**src/rtl/ccd_frame_sequencer.sv**
```systemverilog
`timescale 1ns/1ps
`default_nettype none
// ============================================================================
//  Module      : ccd_frame_sequencer
//  Description : Sequences one CCD readout acquisition through the signal
//                generator's pad-level interface. Produces the generator
//                clock, raises enable, shifts the 4-bit frequency select in
//                MSB first under the load strobe, then counts frames on the
//                generator's phi_p output until the programmed frame count,
//                a watchdog timeout or an abort ends the run.
//  Revision    : 1.0 - initial release
// ----------------------------------------------------------------------------
//  Ports
//    wb_clk_i          in   single system clock
//    wb_rst_i          in   asynchronous active-high reset
//    start_i           in   one-cycle start request (ignored while busy)
//    abort_i           in   one-cycle abort request
//    cfg_freq_i        in   frequency select to shift into the generator
//    cfg_frames_i      in   frames to acquire (0 = complete immediately)
//    cfg_timeout_i     in   max wb_clk_i cycles between frames (0 = off)
//    phi_p_i           in   generator phi_p, asynchronous to wb_clk_i
//    gen_clk_o         out  generator clock, wb_clk_i / (2*CLK_DIV)
//    gen_enable_o      out  generator enable
//    gen_fsel_serial_o out  serial frequency-select data
//    gen_load_config_o out  serial load strobe
//    busy_o            out  high whenever the sequencer is not idle
//    done_o            out  one-cycle completion pulse
//    error_o           out  sticky watchdog error
//    frames_done_o     out  frames counted in this run
//    state_o           out  IDLE=0 ENABLE=1 LOAD=2 LATCH=3 RUN=4
// ============================================================================
module ccd_frame_sequencer #(
    parameter int CLK_DIV   = 4,
    parameter int FRAMES_W  = 16,
    parameter int TIMEOUT_W = 32
) (
    input  logic                 wb_clk_i,
    input  logic                 wb_rst_i,
    input  logic                 start_i,
    input  logic                 abort_i,
    input  logic [3:0]           cfg_freq_i,
    input  logic [FRAMES_W-1:0]  cfg_frames_i,
    input  logic [TIMEOUT_W-1:0] cfg_timeout_i,
    input  logic                 phi_p_i,
    output logic                 gen_clk_o,
    output logic                 gen_enable_o,
    output logic                 gen_fsel_serial_o,
    output logic                 gen_load_config_o,
    output logic                 busy_o,
    output logic                 done_o,
    output logic                 error_o,
    output logic [FRAMES_W-1:0]  frames_done_o,
    output logic [2:0]           state_o
);

    typedef enum logic [2:0] {
        S_IDLE   = 3'd0,
        S_ENABLE = 3'd1,
        S_LOAD   = 3'd2,
        S_LATCH  = 3'd3,
        S_RUN    = 3'd4
    } state_t;

    localparam int               DIV_W    = (CLK_DIV > 1) ? $clog2(CLK_DIV) : 1;
    localparam logic [DIV_W-1:0] DIV_LAST = DIV_W'(CLK_DIV - 1);

    // ------------------------------------------------------------------------
    // Generator clock divider. Free-running from reset; gen_clk toggles once
    // every CLK_DIV wb_clk_i cycles. gen_fall marks the cycle on which
    // gen_clk is driven low, and every generator-facing control output is
    // updated on that same edge so it is stable across the following rise.
    // ------------------------------------------------------------------------
    logic [DIV_W-1:0] div_q;
    logic             gen_clk_q;
    logic             div_wrap;
    logic             gen_fall;

    assign div_wrap = (div_q == DIV_LAST);
    assign gen_fall = div_wrap & gen_clk_q;

    always_ff @(posedge wb_clk_i or posedge wb_rst_i) begin
        if (wb_rst_i) begin
            div_q     <= '0;
            gen_clk_q <= 1'b0;
        end else if (div_wrap) begin
            div_q     <= '0;
            gen_clk_q <= ~gen_clk_q;
        end else begin
            div_q     <= div_q + DIV_W'(1);
        end
    end

    // ------------------------------------------------------------------------
    // phi_p synchronizer: two metastability flops, a history flop and a
    // registered edge pulse. The pulse is qualified with RUN at detection
    // time so rises seen during configuration never reach the counter.
    // ------------------------------------------------------------------------
    state_t state_q;
    logic   phi_meta_q;
    logic   phi_sync_q;
    logic   phi_hist_q;
    logic   phi_edge_q;

    always_ff @(posedge wb_clk_i or posedge wb_rst_i) begin
        if (wb_rst_i) begin
            phi_meta_q <= 1'b0;
            phi_sync_q <= 1'b0;
            phi_hist_q <= 1'b0;
            phi_edge_q <= 1'b0;
        end else begin
            phi_meta_q <= phi_p_i;
            phi_sync_q <= phi_meta_q;
            phi_hist_q <= phi_sync_q;
            phi_edge_q <= phi_sync_q & ~phi_hist_q & (state_q == S_RUN);
        end
    end

    // ------------------------------------------------------------------------
    // Sequencer FSM and its registered outputs.
    // ------------------------------------------------------------------------
    logic                 enable_q;
    logic                 load_q;
    logic                 serial_q;
    logic                 done_q;
    logic                 error_q;
    logic [FRAMES_W-1:0]  frames_q;
    logic [FRAMES_W-1:0]  target_q;
    logic [TIMEOUT_W-1:0] timeout_q;
    logic [TIMEOUT_W-1:0] wd_q;
    logic [TIMEOUT_W-1:0] wd_d;
    logic [3:0]           shift_q;   // frequency select, consumed MSB first
    logic [1:0]           bits_q;    // bits already followed by freq[3]

    assign wd_d = wd_q + TIMEOUT_W'(1);

    always_ff @(posedge wb_clk_i or posedge wb_rst_i) begin
        if (wb_rst_i) begin
            state_q   <= S_IDLE;
            enable_q  <= 1'b0;
            load_q    <= 1'b0;
            serial_q  <= 1'b0;
            done_q    <= 1'b0;
            error_q   <= 1'b0;
            frames_q  <= '0;
            target_q  <= '0;
            timeout_q <= '0;
            wd_q      <= '0;
            shift_q   <= '0;
            bits_q    <= '0;
        end else begin
            done_q <= 1'b0;
            if (abort_i && (state_q != S_IDLE)) begin
                // Abort wins over everything; the frame count and the error
                // flag are deliberately left as they are.
                state_q  <= S_IDLE;
                enable_q <= 1'b0;
                load_q   <= 1'b0;
                serial_q <= 1'b0;
            end else begin
                case (state_q)
                    S_IDLE: begin
                        if (start_i) begin
                            if (cfg_frames_i == '0) begin
                                done_q <= 1'b1;
                            end else begin
                                shift_q   <= cfg_freq_i;
                                target_q  <= cfg_frames_i;
                                timeout_q <= cfg_timeout_i;
                                frames_q  <= '0;
                                error_q   <= 1'b0;
                                state_q   <= S_ENABLE;
                            end
                        end
                    end

                    S_ENABLE: begin
                        // First falling tick raises enable, second one opens
                        // the load window with the MSB already on the line.
                        if (gen_fall) begin
                            if (!enable_q) begin
                                enable_q <= 1'b1;
                            end else begin
                                load_q   <= 1'b1;
                                serial_q <= shift_q[3];
                                shift_q  <= {shift_q[2:0], 1'b0};
                                bits_q   <= '0;
                                state_q  <= S_LOAD;
                            end
                        end
                    end

                    S_LOAD: begin
                        if (gen_fall) begin
                            if (bits_q == 2'd3) begin
                                load_q   <= 1'b0;
                                serial_q <= 1'b0;
                                state_q  <= S_LATCH;
                            end else begin
                                serial_q <= shift_q[3];
                                shift_q  <= {shift_q[2:0], 1'b0};
                                bits_q   <= bits_q + 2'd1;
                            end
                        end
                    end

                    S_LATCH: begin
                        // One full generator period so the generator sees its
                        // latch edge before frames are counted.
                        if (gen_fall) begin
                            wd_q    <= '0;
                            state_q <= S_RUN;
                        end
                    end

                    S_RUN: begin
                        if (frames_q == target_q) begin
                            enable_q <= 1'b0;
                            done_q   <= 1'b1;
                            state_q  <= S_IDLE;
                        end else if (phi_edge_q) begin
                            // An edge outranks a coincident timeout.
                            frames_q <= frames_q + FRAMES_W'(1);
                            wd_q     <= '0;
                        end else if ((timeout_q != '0) && (wd_d == timeout_q)) begin
                            error_q  <= 1'b1;
                            enable_q <= 1'b0;
                            state_q  <= S_IDLE;
                        end else begin
                            wd_q <= wd_d;
                        end
                    end

                    default: begin
                        state_q  <= S_IDLE;
                        enable_q <= 1'b0;
                        load_q   <= 1'b0;
                        serial_q <= 1'b0;
                    end
                endcase
            end
        end
    end

    assign gen_clk_o         = gen_clk_q;
    assign gen_enable_o      = enable_q;
    assign gen_fsel_serial_o = serial_q;
    assign gen_load_config_o = load_q;
    assign busy_o            = (state_q != S_IDLE);
    assign done_o            = done_q;
    assign error_o           = error_q;
    assign frames_done_o     = frames_q;
    assign state_o           = state_q;

endmodule
`default_nettype wire

```
**config.mk**
```make
export PLATFORM = asap7
export DESIGN_NAME = ccd_frame_sequencer
export DESIGN_NICKNAME = d
export VERILOG_FILES = /design/src/rtl/ccd_frame_sequencer.sv
export SDC_FILE = /design/constraint.sdc
export NUM_CORES = 1
export LEC_CHECK = 0
export BUFFER_PORTS_ARGS = -buffer_cell BUFx2_ASAP7_75t_R
export CORE_MARGIN = 1
export CORE_UTILIZATION = 45
export CORNER = TC
export DETAILED_ROUTE_END_ITERATION = 8
export GPL_ROUTABILITY_DRIVEN = 0
export PLACE_DENSITY_LB_ADDON = 0.3
export SYNTH_ARGS = -nofsm -noshare
export SYNTH_HDL_FRONTEND = slang
export SYNTH_SLANG_ARGS = --single-unit
```
**constraint.sdc**
```tcl
# times in ps, capacitances in fF
create_clock -name wb_clk_i -period 845 [get_ports wb_clk_i]
set_clock_uncertainty 15 [all_clocks]
set_input_delay 169 -clock wb_clk_i [delete_from_list [all_inputs] [get_ports wb_clk_i]]
set_output_delay 169 -clock wb_clk_i [all_outputs]
set_load 0.5 [all_outputs]
```
### Word-level counts from Yosys, hierarchy flattened

Cells that the tools add are included.

| storage, ports and cells | value |
|---|---|
| input bits | 57 |
| output and inout port bits | 26 |
| word-level logic and storage cells | 146 |
| register bits after elaboration | 117 |

| cells by class | value |
|---|---|
| $add $sub $neg | 4 |
| bitwise gates (word level) | 7 |
| eq/ne operators | 31 |
| mux-type cells | 64 |
| reduce and logical (&&, ||, !) cells | 22 |

Operator list:

| operator | count |
|---|---|
| $mux W32 | 4 |
| $mux W16 | 4 |
| $pmux W32 S2 | 1 |
| $mux W3 | 11 |
| $add A32 B1 Y32 const B | 1 |
| $eq A32 B32 Y1 | 1 |
| $pmux W16 S2 | 1 |
| $reduce_bool A32 Y1 | 1 |
| $mux W1 | 24 |
| $mux W4 | 6 |
| $ne A3 B3 Y1 const B | 8 |
| $ne A2 B2 Y1 const B | 10 |
| $add A16 B1 Y16 const B | 1 |
| $eq A16 B16 Y1 | 1 |
| $logic_not A16 Y1 | 1 |
| $pmux W3 S5 | 1 |
| $pmux W4 S3 | 1 |
| $reduce_and A4 Y1 | 3 |
| $reduce_and A6 Y1 | 2 |
| $mux W2 | 5 |
| $reduce_and A5 Y1 | 2 |
| $pmux W1 S3 | 3 |
| $reduce_and A9 Y1 | 1 |
| $reduce_and A8 Y1 | 1 |
| 18 further kinds | 34 |

### Logic depth before layout (Yosys ltp)

Gate-level depths: netlist of the first run.

| logic depth | value |
|---|---|
| depth in word-level cells | 8 |
| depth in mapped cells | 14 |
| depth with buffers taken out | 10 |

### Worst setup path before layout of the first run

Ideal clock, no wire load.

| path | value |
|---|---|
| path kind | input-to-reg |
| start point | input port cfg_frames_i[7] |
| end point | register frames_q[14] (netlist: frames_done_o[14]) |
| path buffers | 0 |
| data arrival time | 487.1 ps |
| required time | 811.2 ps |
| setup time | 18.8 ps |
| path slack | 324.2 ps |
| stages | 9 |
| cell sequence | OR4x1 -> NOR2x1 -> AO31x2 -> AO31x2 -> OR5x1 -> OR5x1 -> OR5x1 -> XNOR2x2 -> AND2x2 |

| on the way | value |
|---|---|
| word-level cells in the longest chain between the ends | 3 |

RTL lines:

| item | RTL line | source |
|---|---|---|
| from (decl) | 42 | `input logic [FRAMES_W-1:0] cfg_frames_i,` |
| $logic_not A16 Y1 | 163 | `if (cfg_frames_i == '0) begin` |
| $ne A2 B2 Y1 (no line) | -- |  |
| $reduce_and A6 Y1 (no line) | -- |  |
| to (signal assigned) | 222 | `frames_q <= frames_q + FRAMES_W'(1);` |
| to (decl) | 126 | `logic [FRAMES_W-1:0] frames_q;` |

No other way between the ends.
A chain may end at the register's enable or synchronous reset.

### Final worst setup path of the first run

| path | value |
|---|---|
| start point | register wd_q[3] |
| end point | register wd_q[20] |

| on the way | value |
|---|---|
| word-level cells in the longest chain between the ends | 5 |
| elaborated cells between the ends (all ways) | 9 |
| those cells by class | add/sub: 1; eq/ne: 2; mux: 4; reduce/logical: 2 |

RTL lines:

| item | RTL line | source |
|---|---|---|
| from (decl) | 129 | `logic [TIMEOUT_W-1:0] wd_q;` |
| from (signal assigned) | 229 | `wd_q <= wd_d;` |
| $add A32 B1 Y32 * | 134 | `assign wd_d = wd_q + TIMEOUT_W'(1);` |
| $eq A32 B32 Y1 or $mux W32 (tied branches) | 224 | `end else if ((timeout_q != '0) && (wd_d == timeout_q)) begin` |
| $logic_and A1 B1 Y1 or $mux W32 (tied branches) | 224, 220 |  |
| $ne A3 B3 Y1 (no line) or $mux W32 (tied branches) | -- |  |
| $reduce_and A5 Y1 (no line) or $pmux W32 S2 (tied branches) | -- |  |

Mark *: on every way between the ends. The rest lies on a longest branch, timed or not. The select of a mux whose other input is x is not followed.

==> results of run 1 <==
-- through the flow --
step	instances	utilization [%]
2_1_floorplan	853	-
3_3_place_gp	1013	50.9
3_5_place_dp	1013	50.9
4_1_cts	1045	53.2
5_1_grt	1045	53.2
6_report	1045	53.2
-- state kept, by name, summed over array words and instances (netlist names), 2 cells and up --
name           count
target_q          16
div_q              2
frames_done_o     16
state_o            3
bits_q             2
shift_q            4
timeout_q         32
wd_q              32
-- metal layers --
layer / vias up / track usage (%)
M7: - / 0
M6: 0 / 0
M5: 0 / 2.35
M4: 70 / 2.61
M3: 455 / 18.1
M2: 4306 / 20.9
M1: 2811 / -
-- placed cells by master (no fill, tap or decap), drive strengths merged, types with 2 or more instances in the layout --
master	instances
DFFASRHQN	117
TIEHI	117
BUF	104
INV	77
NAND2	71
OA21	64
XNOR2	49
AO21	46
AND3	35
OR3	32
NOR2	29
OAI21	26
OR4	25
AND2	19
OR2	18
OA211	17
AND4	16
XOR2	13
AO32	10
OR5	9
AND5	9
AOI21	8
NOR3	6
AO31	3
OA31	2
AOI22	2
CKINVDC	2
-- logic make-up (layout without fill, tap and decap cells) --
| kind of cell | count (synthesis) | in the layout | share of synthesized area [%] |
|---|---|---|---|
| flops | 117 | 117 | 41.9 |
| compound gates | 184 | 184 | 19.1 |
| other cells | 1 | 117 | 0.0413 |
| simple gates | 270 | 270 | 24.0 |
| buf+inv | 103 | 183 | 5.63 |
| xor+xnor | 62 | 62 | 9.40 |
-- report_power, final --
part | total (mW) | leakage, nW | switching, mW | internal [mW]
registers | 0.287 | 19.6 | 0.0716 | 0.216
clock network | 0.178 | 6.98 | 0.0838 | 0.0944
logic | 0.310 | 61.5 | 0.134 | 0.175
-- worst max path at each step --
stage | from | end | slack (ps) | cells past startpoint
after floorplan | cfg_frames_i[7] | frames_done_o[14] | 324 | 9
after global placement | abort_i | wd_q[11] | 214 | 10
after detailed placement | abort_i | wd_q[19] | 208 | 10
after CTS | wd_q[3] | wd_q[24] | 236 | 10
after global routing | wd_q[3] | wd_q[28] | 214 | 10
final | wd_q[3] | wd_q[20] | 233 | 10
-- final cells by class --
| type | instances | share of cell area, % |
|---|---|---|
| multi-input cells | 516 | 45.2 |
| flip-flops and latches | 117 | 36.1 |
| repair buffers | 86 | 5.19 |
| tie cells | 117 | 4.16 |
| clock buffers | 18 | 2.80 |
| well taps | 112 | 2.66 |
| inverters | 65 | 2.35 |
| clock inverters | 14 | 1.55 |
==> metrics.cfg, run 1 <==
[power_and_ir_drop]
max-vdd-ir-drop_mv = 2.16
power_density_mw_per_mm2 = 6310
power.total_mw = 0.775
p_leak_nw = 88.0

[synth]
synthTopCellsByArea = DFFASRHQNx1 42%, XNOR2x2 7.3%, OA21x2 6.2%
synth.most_common_cell = DFFASRHQNx1
synthCells = 737
async_reset_ff_share_pct = 100
ys_seq_area_share_pct = 41.9
ys_types = 40
synth-seq-cells = 117
synth_top_area_share_pct = 41.9
synth_top_area_cell = DFFASRHQNx1
synth_area_um2 = 106
synthFlopType = DFFASRHQNx1
ys_warn_count = 1
synth.avg_cell_area_um2 = 0.144
synthTopCellsByCount = 117 x DFFASRHQNx1, 71 x NAND2x1, 64 x INVx1, 64 x OA21x2, 48 x XNOR2x2

[drt]
wire_per_inst_um = 2.13
wl_um = 2220
drt-pass1-iter-count = 4
ant_nets = 0
routed-wl-m4_um = 200
drt-m2-wl_um = 839
drtIter0Drc = 222
vias = 7642
via_per_inst = 7.31
drc = 0
route.m3.wl_um = 1130
top_layer_used = M5

[worst_setup_path]
r2r_slack_ps = 233
ff2ff_path_depth = 10
timing.rr.start = wd_q[3]
critPathLaunchType = flop
path_cells = OR5x1 > OR4x1 > AO32x1 > XNOR2x2 > AND5x1 > AND5x2 > AO31x2 > NAND2x1 > BUFx3 > OAI21x1
cp_top_family = simple AND/OR/NAND/NOR gates
timing.rr.end = wd_q[20]
cp_num_buf_inv = 1
cp.required_ps = 892
path_max_fanout = 28
cpPeakStageDelay_ps = 84
crit_type = flop to flop
cp.arrival_ps = 659
cp_slowest_cell = DFFASRHQNx1
worstSetupEndpointType = flop

[placed_design]
dp_slack_ps = 208
port_buffers = 82
dpl_cell_area_um2 = 118
dp.final_hpwl_um = 1600

[outcome]
status = complete, no violations

[clock_network]
numCtsBuffers = 17
cts_setup_buffers = 0
path_clk_slew_ps = 17
hold_buffers = 0
ctsResizeCount = 0
clkSinkCount = 117
cts-root-buf = BUFx4
cts_buffer_depth = 2
clock_latency_ps = 86
cts_tree = built
htreeDepth = 4

[sta]
slew_violations = 0
period_minus_slack_ps = 612
rsz0062_at_grt = no
worstMarginPinSlew_ps = 255
fin_crit_sh_pct = 72.4
fin_ws_ps = 233
max_freq_ghz = 1.63
finalSetupViolations = 0
relSlewSlack_pct = 20.3
holdWs_ps = 31.4
finalHoldViolations = 0
setup_tns_ps = 0

[grt]
grt_pass1_vias = 6854
grt_start_max_net_pins = 78
grt.overflow.total = 0
grt_usage_pct = 8.97
grt_pass1_wl_um = 3470

[hold_path]
worstHoldPathCells = 1
hp-start = phi_meta_q
min_to = phi_sync_q
hp-class = flop to flop

[die]
rows = 56
die_h_um = 17.3
io_pins = 83
coreArea_um2 = 231
die_w_um = 17.3
start_util_pct = 45.8
die_area_um2 = 301

[finish]
regArea_um2 = 44.4
final_area_um2 = 123
final_net_count = 977
nFillCells = 1183
multi_input_area_um2 = 55.6
synthToLayoutAreaGrowth_pct = 16.1
final_layout_size_suffix_gt1_share_pct = 34.0
antenna_cells = 0

[run]
cap_violations = 0

Note: power is estimated with default switching activity, not from simulation.
==> run 2: changes to the inputs <==
==> constraint.sdc (replaced) <==
# times in ps, capacitances in fF
create_clock -name wb_clk_i -period 624 [get_ports wb_clk_i]
set_clock_uncertainty 15 [all_clocks]
set_input_delay 124.8 -clock wb_clk_i [delete_from_list [all_inputs] [get_ports wb_clk_i]]
set_output_delay 124.8 -clock wb_clk_i [all_outputs]
set_load 0.5 [all_outputs]
==> metrics.cfg, run 2 (same netlist as run 1, synthesis figures left out) <==
[worst_setup_path]
crit_start = wd_q[3]
r2r_slack_ps = 53  ; -180 ps
ff2ff_path_depth = 11  ; +1
timing.rr.end = wd_q[25]
crit_type = flop to flop
critPathLaunchType = flop
path_max_fanout = 31  ; +11%
cp.required_ps = 684  ; -208 ps
cp.arrival_ps = 632  ; -27 ps
worstSetupEndpointType = flop
timing.rr.start = wd_q[3]
crit_end = wd_q[25]

[drt]
route.m3.wl_um = 1120  ; -0.53%
wl_um = 2230  ; about the same
drt-pass1-iter-count = 4  ; unchanged
routed-wl-m4_um = 212  ; +6.0%
drtIter0Drc = 219  ; -1.4%
vias = 7489  ; -2.0%
via_per_inst = 7.12  ; -2.7%
drc = 0  ; unchanged
ant_nets = 0  ; unchanged
wire_per_inst_um = 2.12  ; -0.58%
drt-m2-wl_um = 834  ; -0.60%

[run]
cap_violations = 0  ; unchanged

[sta]
worstMarginPinSlew_ps = 233  ; -21.9 ps
max_freq_ghz = 1.75  ; +7.1%
setup_tns_ps = 0  ; unchanged
fin_crit_sh_pct = 91.5  ; +19 points
finalSetupViolations = 0  ; unchanged
relSlewSlack_pct = 27.1  ; +6.8 points
rsz0062_at_grt = no
finalHoldViolations = 0  ; unchanged
period_minus_slack_ps = 571  ; -40.8 ps
slew_violations = 0  ; unchanged

[finish]
multi_input_area_um2 = 55.6  ; unchanged
final_net_count = 984  ; +0.72%
final_cell_mix = 117 x DFFASRHQNx1, 117 x TIEHIx1, 82 x BUFx2
final_layout_size_suffix_gt1_share_pct = 34.5  ; +0.49 points
synthToLayoutAreaGrowth_pct = 17.0
regArea_um2 = 44.4  ; unchanged
reg_top3 = timeout_q: 32 flops, wd_q: 32 flops
nFillCells = 1195  ; +1.0%
final_area_um2 = 124  ; +0.82%
antenna_cells = 0  ; unchanged

[clock_network]
cts-root-buf = BUFx4
cts_buffer_depth = 2  ; unchanged
path_clk_slew_ps = 17  ; about the same
numCtsBuffers = 17  ; unchanged
clock_latency_ps = 86  ; about the same
ctsResizeCount = 0  ; unchanged
clkSinkCount = 117  ; unchanged
htreeDepth = 4  ; unchanged
cts_setup_buffers = 0  ; unchanged
hold_buffers = 0  ; unchanged
cts_tree = built

[die]
io_pins = 83  ; unchanged
start_util_pct = 45.8  ; unchanged
coreArea_um2 = 231  ; unchanged
die_w_um = 17.3  ; unchanged
die_h_um = 17.3  ; unchanged
die_area_um2 = 301  ; unchanged
rows = 56  ; unchanged

[power_and_ir_drop]
max-vdd-ir-drop_mv = 2.56  ; +19%
p_leak_nw = 89.7  ; +2.0%
power_density_mw_per_mm2 = 8500  ; +35%

[placed_design]
dpl_cell_area_um2 = 118  ; +0.62%
port_buffers = 82  ; unchanged
dp.final_hpwl_um = 1630  ; +1.8%

[outcome]
status = complete, no violations

[grt]
grt.overflow.total = 0  ; unchanged
grt_usage_pct = 9.05  ; +0.078 points
grt_pass1_vias = 6773  ; -1.2%
grt_start_max_net_pins = 77  ; -1.3%
grt_pass1_wl_um = 3500  ; +0.72%

[hold_path]
hp-class = input port to flop

==> run 2: final cells by class <==
| class | instances | share of cell area (%) |
|---|---|---|
| Clock buffer | 18 | 2.86 |
| Tie cell | 117 | 4.13 |
| Inverter | 65 | 2.33 |
| Sequential cell | 117 | 35.8 |
| Tap cell | 112 | 2.63 |
| Clock inverter | 14 | 1.68 |
| Multi-Input combinational cell | 516 | 44.8 |
| Timing Repair Buffer | 93 | 5.74 |
==> run 2: worst max-delay path: stages (launching register included) <==
cell and delay, ps:
DFFASRHQNx1 83, OR5x1 69, OR4x1 54, BUFx3 34
OR3x1 31, OA211x2 36, AOI221x1 17, AND5x1 45
AO31x2 56, NAND2x1 16, BUFx3 46, AO21x2 44
==> run 2: report_power, final <==
part,switching (mW),leakage (nW),internal [mW]
Combinational,0.184,63.1,0.240
Sequential,0.0943,19.6,0.292
Clock,0.112,7.09,0.131
Total,0.390,89.7,0.663
==> run 2: metrics by stage <==
stage / hold WS (ps) / total power [mW] / worst slack, ps / cells / utilization (%)
after floorplan: 31.6 / 0.759 / 131 / 853 / -
after global placement: 31.8 / 0.810 / 71.7 / 1020 / 51.2
after detailed placement: 32.0 / 0.812 / 67.3 / 1020 / 51.2
after CTS: 23.6 / 1.06 / 64.1 / 1052 / 53.6
after global routing: 19.3 / 1.09 / 40.7 / 1052 / 53.6
final: 25.8 / 1.05 / 52.7 / 1052 / 53.6
==> run 2: worst min-delay path by stage <==
stage | start | end | slack (ps) | cells after the start
2_1_floorplan | phi_meta_q | phi_sync_q | 32 | 1
3_3_place_gp | phi_meta_q | phi_sync_q | 32 | 1
3_5_place_dp | phi_meta_q | phi_sync_q | 32 | 1
4_1_cts | phi_p_i | phi_meta_q | 24 | 1
5_1_grt | phi_p_i | phi_meta_q | 19 | 1
6_report | phi_p_i | phi_meta_q | 26 | 1
==> run 2: routing by layer <==
metal	track usage (%)	vias up	part of all wire, %
M1	-	2826	-
M2	21.1	4161	37
M3	18.2	440	50
M4	2.80	62	9.5
M5	2.27	0	2.7
M6	0	0	0
M7	0	-	0
==> run 3: changes to the inputs <==
--- a/config.mk
+++ b/config.mk
@@ -7,11 +7,12 @@
 export LEC_CHECK = 0
 export BUFFER_PORTS_ARGS = -buffer_cell BUFx2_ASAP7_75t_R
 export CORE_MARGIN = 1
-export CORE_UTILIZATION = 45
+export CORE_UTILIZATION = 50
 export CORNER = TC
 export DETAILED_ROUTE_END_ITERATION = 8
 export GPL_ROUTABILITY_DRIVEN = 0
 export PLACE_DENSITY_LB_ADDON = 0.3
+export REMOVE_ABC_BUFFERS = 1
 export SYNTH_ARGS = -nofsm -noshare
 export SYNTH_HDL_FRONTEND = slang
 export SYNTH_SLANG_ARGS = --single-unit
==> metrics.cfg, run 3 (same netlist as run 1, synthesis figures left out) <==
[outcome]
status = complete, no violations

[worst_setup_path]
cp_top_family = simple AND/OR/NAND/NOR gates
worstSetupEndpointType = flop
ff2ff_path_depth = 10  ; -1
crit_start = wd_q[3]
r2r_slack_ps = 43  ; -9 ps
timing.rr.start = wd_q[3]
path_max_fanout = 20  ; -35%
crit_cells = 10  ; -1
path_cells = OR5x1 > OR4x1 > AO32x1 > XNOR2x2 > AND5x1 > AND5x2 > AO31x2 > BUFx3 > OA211x2 > AO21x1
crit_type = flop to flop
cp_slowest_cell = DFFASRHQNx1
cp_num_buf_inv = 1  ; -1
critPathLaunchType = flop
cp.required_ps = 676  ; -8 ps
cp.arrival_ps = 633  ; about the same
cpPeakStageDelay_ps = 84  ; about the same

[drt]
vias = 7556  ; +0.89%
ant_nets = 0  ; unchanged
drtIter0Drc = 228  ; +4.1%
drc = 0  ; unchanged
wire_per_inst_um = 2.06  ; -2.8%
via_per_inst = 7.22  ; +1.4%
wl_um = 2150  ; -3.2%
drt-pass1-iter-count = 4  ; unchanged

[clock_network]
cts_tree = built
ctsResizeCount = 0  ; unchanged
clock_latency_ps = 89  ; +3 ps
path_clk_slew_ps = 15  ; -2 ps
cts_setup_buffers = 0  ; unchanged
hold_buffers = 0  ; unchanged
clkSinkCount = 117  ; unchanged
htreeDepth = 4  ; unchanged
cts-root-buf = BUFx4
cts_buffer_depth = 2  ; unchanged
numCtsBuffers = 17  ; unchanged

[power_and_ir_drop]
power_density_mw_per_mm2 = 8540  ; +0.48%
power.total_mw = 1.06  ; +0.29%
sequentialPowerShare_pct = 36.5  ; -0.2 points
clkPwrFrac_pct = 23.1  ; about the same
power_switching_mw = 0.384  ; -1.7%
internal-power_mw = 0.673  ; +1.4%
power.share.combinational_pct = 40.5  ; +0.3 points
max-vdd-ir-drop_mv = 2.49  ; -2.7%
p_leak_nw = 90.1  ; +0.36%
p_sw_share_pct = 36.3  ; -0.72 points

[hold_path]
hp-start = phi_p_i
worstHoldPathCells = 1  ; unchanged
hp-class = input port to flop

[die]
die_w_um = 16.6  ; -4.5%
start_util_pct = 51.0  ; +5.1 points
die_area_um2 = 274  ; -8.9%
coreArea_um2 = 208  ; -10%
io_pins = 83  ; unchanged
rows = 53  ; -5.4%
die_h_um = 16.6  ; -4.5%

[finish]
final_layout_size_suffix_gt1_share_pct = 34.5  ; +0.070 points
reg_top3 = timeout_q: 32 flops, wd_q: 32 flops
final_net_count = 985  ; +0.10%
final_cell_mix = 117 x DFFASRHQNx1, 117 x TIEHIx1, 84 x BUFx2
antenna_cells = 0  ; unchanged
multi_input_area_um2 = 55.6  ; unchanged
synthToLayoutAreaGrowth_pct = 16.8
nFillCells = 1159  ; -3.0%
regArea_um2 = 44.4  ; unchanged
final_area_um2 = 124  ; -0.19%
final_core_util_pct = 59.5  ; +5.9 points

[sta]
period_minus_slack_ps = 581  ; +9.25 ps
finalHoldViolations = 0  ; unchanged
worstMarginPinSlew_ps = 147  ; -85.7 ps
fin_crit_sh_pct = 93.0  ; +1.5 points
finalSetupViolations = 0  ; unchanged
rsz0062_at_grt = no
relSlewSlack_pct = 53.9  ; +27 points
max_freq_ghz = 1.72  ; -1.6%
slew_violations = 0  ; unchanged

[grt]
grt_pass1_vias = 6819  ; +0.68%
grt_start_max_net_pins = 77  ; unchanged
grt.overflow.total = 0  ; unchanged
grt_usage_pct = 9.52  ; +0.47 points
grt_pass1_wl_um = 3390  ; -3.1%

[placed_design]
dpl_cell_area_um2 = 118  ; -0.25%
dp.final_hpwl_um = 1590  ; -2.7%
port_buffers = 82  ; unchanged

[run]
cap_violations = 0  ; unchanged

## run 3: per-stage QoR
stage / setup WS [ps] / cells / hold WS (ps) / setup TNS, ps
CTS: 47.3 / 1046 / 23.9 / 0
global route: 30.4 / 1047 / 20.8 / 0
finish: 43.5 / 1047 / 25.0 / 0
global placement: 59.8 / 1014 / 31.9 / 0
floorplan: -97.9 / 815 / 31.6 / -3477
detailed placement: 54.0 / 1014 / 32.9 / 0
## run 3: power by group through the flow
stage | Combinational (mW) | Clock (mW) | Sequential, mW
after floorplan | 0.377 | 0 | 0.374
after global placement | 0.421 | 0 | 0.388
after detailed placement | 0.425 | 0 | 0.388
after CTS | 0.426 | 0.245 | 0.384
after global routing | 0.447 | 0.252 | 0.390
final | 0.427 | 0.244 | 0.385
## run 3: final timing paths
kind	endpoint
worst max-delay path	wd_q[23]
worst min-delay path	phi_meta_q
worst max register to register	wd_q[23]
worst min register to register	phi_sync_q
max in group asynchronous	wd_q[23]
min in group asynchronous	target_q[12]
## run 3: area by class of cell
cell class	count	share of cell area [%]
sequential	117	35.8
tap	106	2.50
multi-input combinational	516	44.9
inverter	65	2.33
clock inverter	11	1.07
clock buffer	21	3.17
timing repair buffer	94	6.01
tie	117	4.14
## run 3: per-layer routing
layer	part of all wire [%]	wire length, um	up-vias	global-route usage, %
M7	0	0	-	0
M4	9.2	199	70	2.52
M5	3.2	70	0	2.94
M2	39	832	4190	22.7
M6	0	0	0	0
M1	-	-	2827	-
M3	49	1050	469	18.6
